$ cat src/rtl/prt_dptx_trn_pkg.sv
// Shared types and constants for the DP TX training sequencer and its pattern ROM.
// Symbol codes are the 8b values before 8b/10b encoding.
package prt_dptx_trn_pkg;

  localparam logic [7:0] SYM_D10_2 = 8'h4A;
  localparam logic [7:0] SYM_D11_6 = 8'hCB;
  localparam logic [7:0] SYM_K28_5 = 8'hBC;

  localparam int TPS1_LEN = 4;
  localparam int TPS2_LEN = 20;

  typedef enum logic [1:0] {
    TPS_OFF = 2'd0,
    TPS1    = 2'd1,
    TPS2    = 2'd2,
    TPS_RSV = 2'd3
  } tps_e;

  typedef struct packed {
    logic       ctl;
    logic       val;
    logic       k;
    logic [7:0] dat;
  } trn_sym_t;

  typedef enum logic [2:0] {
    ST_IDLE,
    ST_HDR,
    ST_LOAD,
    ST_SETTLE,
    ST_SEL
  } trn_st_e;

  function automatic trn_sym_t mk_sym(input logic ctl, input logic val, input logic k,
                                      input logic [7:0] dat);
    trn_sym_t s;
    s.ctl = ctl;
    s.val = val;
    s.k   = k;
    s.dat = dat;
    return s;
  endfunction

endpackage

$ cat src/rtl/prt_dptx_trn_rom.sv
// Training pattern lookup (tps, idx) -> symbol; purely combinational, zero latency.
// No handshake: the caller owns indexing and pacing.
module prt_dptx_trn_rom
  import prt_dptx_trn_pkg::*;
(
  input  logic [1:0] tps,
  input  logic [4:0] idx,
  output trn_sym_t   sym
);

  logic [4:0] pos;

  always_comb begin
    // TPS2 is a 10-symbol sequence sent twice, so fold the second half onto the first.
    pos = (idx >= 5'd10) ? (idx - 5'd10) : idx;
    sym = mk_sym(1'b0, 1'b0, 1'b0, SYM_D10_2);
    if (tps == TPS2) begin
      case (pos)
        5'd0:    sym = mk_sym(1'b1, 1'b0, 1'b1, SYM_K28_5);
        5'd1:    sym = mk_sym(1'b0, 1'b0, 1'b0, SYM_D11_6);
        5'd2:    sym = mk_sym(1'b1, 1'b1, 1'b1, SYM_K28_5);
        5'd3:    sym = mk_sym(1'b0, 1'b0, 1'b0, SYM_D11_6);
        default: sym = mk_sym(1'b0, 1'b0, 1'b0, SYM_D10_2);
      endcase
    end else if (tps != TPS1) begin
      sym = '0;
    end
  end

endmodule

$ cat src/rtl/prt_dptx_trn_ctl.sv
// Training sequencer: streams header + TPS1/TPS2 words, settles, then selects the pattern.
// Req to done = 2 + len + P_SETTLE cycles; stream has no back-pressure, req while busy is dropped.
module prt_dptx_trn_ctl
  import prt_dptx_trn_pkg::*;
#(
  parameter int P_SPL        = 2,
  parameter int P_MSG_DAT    = 16,
  parameter int P_MSG_ID_TPS = 0,
  parameter int P_SETTLE     = 4
) (
  input  logic                 clk,
  input  logic                 rst_n,
  input  logic                 cmd_req,
  input  logic [1:0]           cmd_tps,
  output logic                 cmd_busy,
  output logic                 cmd_done,
  output logic                 cmd_err,
  output logic                 trn_first,
  output logic                 trn_last,
  output logic [P_MSG_DAT-1:0] trn_dat,
  output logic                 trn_vld,
  output logic                 ctl_sel,
  output logic [1:0]           sta_tps
);

  // Pattern lengths rounded up to whole lanes' worth of symbols.
  localparam int         LEN1        = ((TPS1_LEN + P_SPL - 1) / P_SPL) * P_SPL;
  localparam int         LEN2        = ((TPS2_LEN + P_SPL - 1) / P_SPL) * P_SPL;
  localparam logic [4:0] LEN1_W      = 5'(LEN1);
  localparam logic [4:0] LEN2_W      = 5'(LEN2);
  localparam logic [3:0] SETTLE_LAST = 4'(P_SETTLE - 1);

  trn_st_e    state;
  logic [1:0] tps_q;
  logic [4:0] idx;
  logic [3:0] cnt;
  logic [4:0] len;
  trn_sym_t   sym;

  assign len = (tps_q == TPS2) ? LEN2_W : LEN1_W;

  prt_dptx_trn_rom u_rom (
    .tps (tps_q),
    .idx (idx),
    .sym (sym)
  );

  always_ff @(posedge clk or negedge rst_n) begin
    if (!rst_n) begin
      state     <= ST_IDLE;
      tps_q     <= 2'd0;
      idx       <= '0;
      cnt       <= '0;
      cmd_busy  <= 1'b0;
      cmd_done  <= 1'b0;
      cmd_err   <= 1'b0;
      trn_first <= 1'b0;
      trn_last  <= 1'b0;
      trn_dat   <= '0;
      trn_vld   <= 1'b0;
      ctl_sel   <= 1'b0;
      sta_tps   <= 2'd0;
    end else begin
      cmd_done  <= 1'b0;
      trn_first <= 1'b0;
      trn_last  <= 1'b0;
      trn_vld   <= 1'b0;
      trn_dat   <= '0;
      case (state)
        // SEL already has busy low, so it accepts a new command just like IDLE.
        ST_IDLE, ST_SEL: begin
          state <= ST_IDLE;
          if (cmd_req) begin
            case (cmd_tps)
              TPS1, TPS2: begin
                tps_q     <= cmd_tps;
                cmd_busy  <= 1'b1;
                cmd_err   <= 1'b0;
                trn_vld   <= 1'b1;
                trn_first <= 1'b1;
                trn_dat   <= P_MSG_DAT'(P_MSG_ID_TPS);
                state     <= ST_HDR;
              end
              TPS_OFF: begin
                ctl_sel  <= 1'b0;
                sta_tps  <= 2'd0;
                cmd_err  <= 1'b0;
                cmd_done <= 1'b1;
              end
              default: begin
                cmd_err  <= 1'b1;
                cmd_done <= 1'b1;
              end
            endcase
          end
        end
        ST_HDR, ST_LOAD: begin
          if (idx == len) begin
            idx   <= '0;
            cnt   <= '0;
            state <= ST_SETTLE;
          end else begin
            trn_vld  <= 1'b1;
            trn_dat  <= {{(P_MSG_DAT-11){1'b0}}, sym};
            trn_last <= (idx == len - 5'd1);
            idx      <= idx + 5'd1;
            state    <= ST_LOAD;
          end
        end
        ST_SETTLE: begin
          if (cnt == SETTLE_LAST) begin
            cnt      <= '0;
            ctl_sel  <= 1'b1;
            sta_tps  <= tps_q;
            cmd_done <= 1'b1;
            cmd_busy <= 1'b0;
            state    <= ST_SEL;
          end else begin
            cnt <= cnt + 4'd1;
          end
        end
        default: state <= ST_IDLE;
      endcase
    end
  end

endmodule

$ cat config.mk
export PLATFORM = ihp-sg13g2
export DESIGN_NAME = prt_dptx_trn_ctl
export DESIGN_NICKNAME = d
export VERILOG_FILES = /design/src/rtl/prt_dptx_trn_pkg.sv /design/src/rtl/prt_dptx_trn_rom.sv /design/src/rtl/prt_dptx_trn_ctl.sv
export SDC_FILE = /design/constraint.sdc
export NUM_CORES = 1
export LEC_CHECK = 0
export ABC_CLOCK_PERIOD_IN_PS = 2800
export BUFFER_PORTS_ARGS = -buffer_cell sg13g2_buf_4
export CORE_MARGIN = 24
export CORE_UTILIZATION = 30
export CTS_CLUSTER_SIZE = 7
export DETAILED_ROUTE_END_ITERATION = 6
export PLACE_DENSITY = 0.45
export SYNTH_ARGS = -nofsm -noshare
export SYNTH_HDL_FRONTEND = slang
export SYNTH_SLANG_ARGS = --single-unit
$ cat constraint.sdc
create_clock -name clk -period 2.8 [get_ports clk]
set_input_delay 0.56 -clock clk [delete_from_list [all_inputs] [get_ports clk]]
set_output_delay 0.56 -clock clk [all_outputs]
set_load 0.005 [all_outputs]
==> results.md <==
- Status: completed
- CTS root buf: buf_4
- Post-synthesis simple-gate area fraction: 0.245
- Pleak: 358 nW
- Post-Syn Area per Cell: 17.0 um2
- H-tree lvl count: 3
- Max-fanout violation count: 0
- Reg clk slew, reported paths: 0.04 ns
- Cells on worst reg2reg path: 5
- Worst Path Required: 2.24 ns
- Fmax: 0.887 GHz
- Routed WL per cell: 25.0 um
- Main combinational cell family by area after synthesis: simple AND/OR/NAND/NOR gates
- HPWL after DPL: 3840 um
- Final setup viols: 0
- Crit path max fanout: 5
- Synthesis Warnings: 1
- CP Capture Point: trn_dat[10]
- Initial antenna violation count: 0
- Total Routing Usage GR: 0.0363
- Synth Register Bits: 29
- Critical path buffers and inverters: 1
- Max incr delay on CP: 0.23 ns
- Hold Vio Cnt, Final: 0
- Post-synthesis xor/xnor area fraction: 0.0266
- WP depth: 1
- Max Cap Viol: 0
- Worst R2R Start: state[1]
- N_diodes: 0
- DR vias: 1140
- # nets final: 198
- I/O pin cnt: 30
- Total congestion overflow: 0
- Hold slack final: 0.294 ns
- Max VDD drop: 0.00211 V
- Terminus of the critical flop-to-flop path: trn_dat[9]
- GR Layer Usage Metal4: 0
- DRC: 0
- CP max stage cell: dfrbpq_1
- Crit path cell chain: buf_4
- Period utilization: 0.403
- Core area: 0.00862 mm2
- # port buffers: 24
- Most frequent cells in the layout: buf_4 (33), dfrbpq_1 (29), nor2_1 (14)
- Pwr dens: 515 mW/mm2
- HP Class: reg -> reg
- Register area share after synthesis: 0.520
- Area grow syn2layout: 15.5%
- Core Util, Final: 0.366
- Synth area leader: dfrbpq_1
- Metal2 Track Usage GR: 0.0894
- Setup bufs post-CTS: 0
- First-pass GRT wire length: 7900 um
- Vias in the first global route: 1232
- Die height: 143 um
- Commonest non-fill, non-tap cell in the layout: buf_4
- Clock Path Buffers: 2
- Setup CP Type: reg -> out
- CP Launch Point: trn_dat[8]
- Metal3 Resource Use GR: 0.0593
- Resize count post-CTS: 0
- Wire length on Metal4: 34 um
- Antenna-violating nets left: 0
- Worst-Skew Late Latency: 0.22 ns
- Busiest grt layer: Metal2
- R2r setup slk: 1.70 ns
- Netlist Area Pre-Place: 0.00273 mm2
- Overall routed net length: 4850 um
- Initial Util: 0.317
- WL Metal2: 2560 um
- Tapcell count: 0
- Post-route minimum period: 1.13 ns
- Metal3 wire length: 2250 um
- Compound-Gate Fraction of Synth Area: 0.0916
- Worst Skew: 0.00464 ns
- Rows: 24
- Vias/cell: 5.88
- Setup TNS: 0 ns
- Chip width: 143 um
- Pins over their slew limit: 0
- RSZ-0062 raised after global routing: false
- Synth unique cells: 35
- Pre-antenna DRT Iters: 4
- Critical Path Start Type: register
- Crit-path leading delay family: flip-flops
- Max_slew headroom: 0.909
- Worst-Margin Slew: 0.229 ns
- TritonCTS clock tree: done
- Gp weighted congestion: 0.500
- Die ar.: 0.0206 mm2
- Post-synthesis mux area share: 0.0405
- Design Power: 1.63 mW
- Num CTS Buffers: 9
- CTS Sinks: 29
- Post-CTS Hold Buffers: 0
- Post-Syn Instances: 161
- Largest cells by area after synthesis: dfrbpq_1 (52%), nor2_1 (3.7%), o21ai_1 (3.7%)
- Initial DRC Count: 43
- Largest net degree at the start of global routing: 9
- Worst Setup End Kind: primary output
- Worst EP arrival: 0.57 ns
- Proportion of layout cells with a drive suffix above 1: 0.196
- Yosys top cell area share: 0.520
==> per-layer routing <==
metal   vias up  part of all wire
Metal5        -                 0
Metal4        0            0.0070
Metal3       11              0.46
Metal2      502              0.53
Metal1      627                 -
==> cell families after synthesis <==
| group | after synthesis |
|---|---|
| other | 1 |
| buffers and inverters | 22 |
| XOR/XNOR | 5 |
| flip-flops | 29 |
| AO/OA/AOI/OAI | 24 |
| AND/OR/NAND/NOR | 74 |
| multiplexers | 6 |
==> cells in the mapped netlist <==
master	instances
a22oi_1	2
a21o_1	2
nor3_1	10
buf_1	11
buf_8	2
mux2_1	5
nor3_2	1
mux2_2	1
dfrbpq_1	29
nand3_1	4
nand2b_1	6
and3_1	1
tielo	1
nand2_1	11
nor2_1	14
or2_1	3
nor4_1	1
or4_1	1
xnor2_1	4
buf_4	2
buf_2	2
nand3b_1	1
o21ai_1	11
nor2_2	1
xor2_1	1
nor2b_2	1
and4_1	1
a221oi_1	4
or3_1	1
a21oi_1	5
inv_1	5
nand4_1	3
and2_1	9
or2_2	1
nor2b_1	4
==> state kept, by name, summed over array words and instances (netlist names) <==
name       count
ctl_sel        1
state          3
trn_vld        1
trn_first      1
cmd_busy       1
trn_last       1
cmd_done       1
tps_q          2
cmd_err        1
sta_tps        2
idx            5
cnt            4
trn_dat        6
==> layout make-up <==
| class | instances | area, um2 |
|---|---|---|
| Fill cell | 552 | 5470 |
| Sequential cell | 29 | 1420 |
| Multi-Input combinational cell | 109 | 1100 |
| Timing Repair Buffer | 34 | 421 |
| Clock buffer | 9 | 131 |
| Tie cell | 5 | 36.3 |
| Inverter | 5 | 27.2 |
| Clock inverter | 3 | 16.3 |
==> through the flow <==
step / std cells / cell area (um2) / setup WS (ns)
3_3_place_gp: 182 / 3010 / 1.53
6_report: 194 / 3160 / 1.67
4_1_cts: 194 / 3160 / 1.65
3_5_place_dp: 182 / 3010 / 1.49
5_1_grt: 194 / 3160 / 1.54
2_1_floorplan: 165 / 2760 / 1.65
==> worst min-delay path by stage <==
stage	startpoint	end	slack, ns	depth (start not counted)
2_1_floorplan	cmd_err	cmd_err	0.27	2
3_3_place_gp	cmd_err	cmd_err	0.28	2
3_5_place_dp	cmd_err	cmd_err	0.29	2
4_1_cts	cmd_err	cmd_err	0.30	2
5_1_grt	ctl_sel	ctl_sel	0.33	1
6_report	cmd_err	cmd_err	0.29	2
==> power breakdown <==
group | internal, mW | switching, mW | total [mW]
Combinational | 0.281 | 0.269 | 0.550
Sequential | 0.776 | 0.0808 | 0.857
Clock | 0.120 | 0.0985 | 0.219
Total | 1.18 | 0.448 | 1.63
No activity file was read; power rests on OpenSTA's default activity.
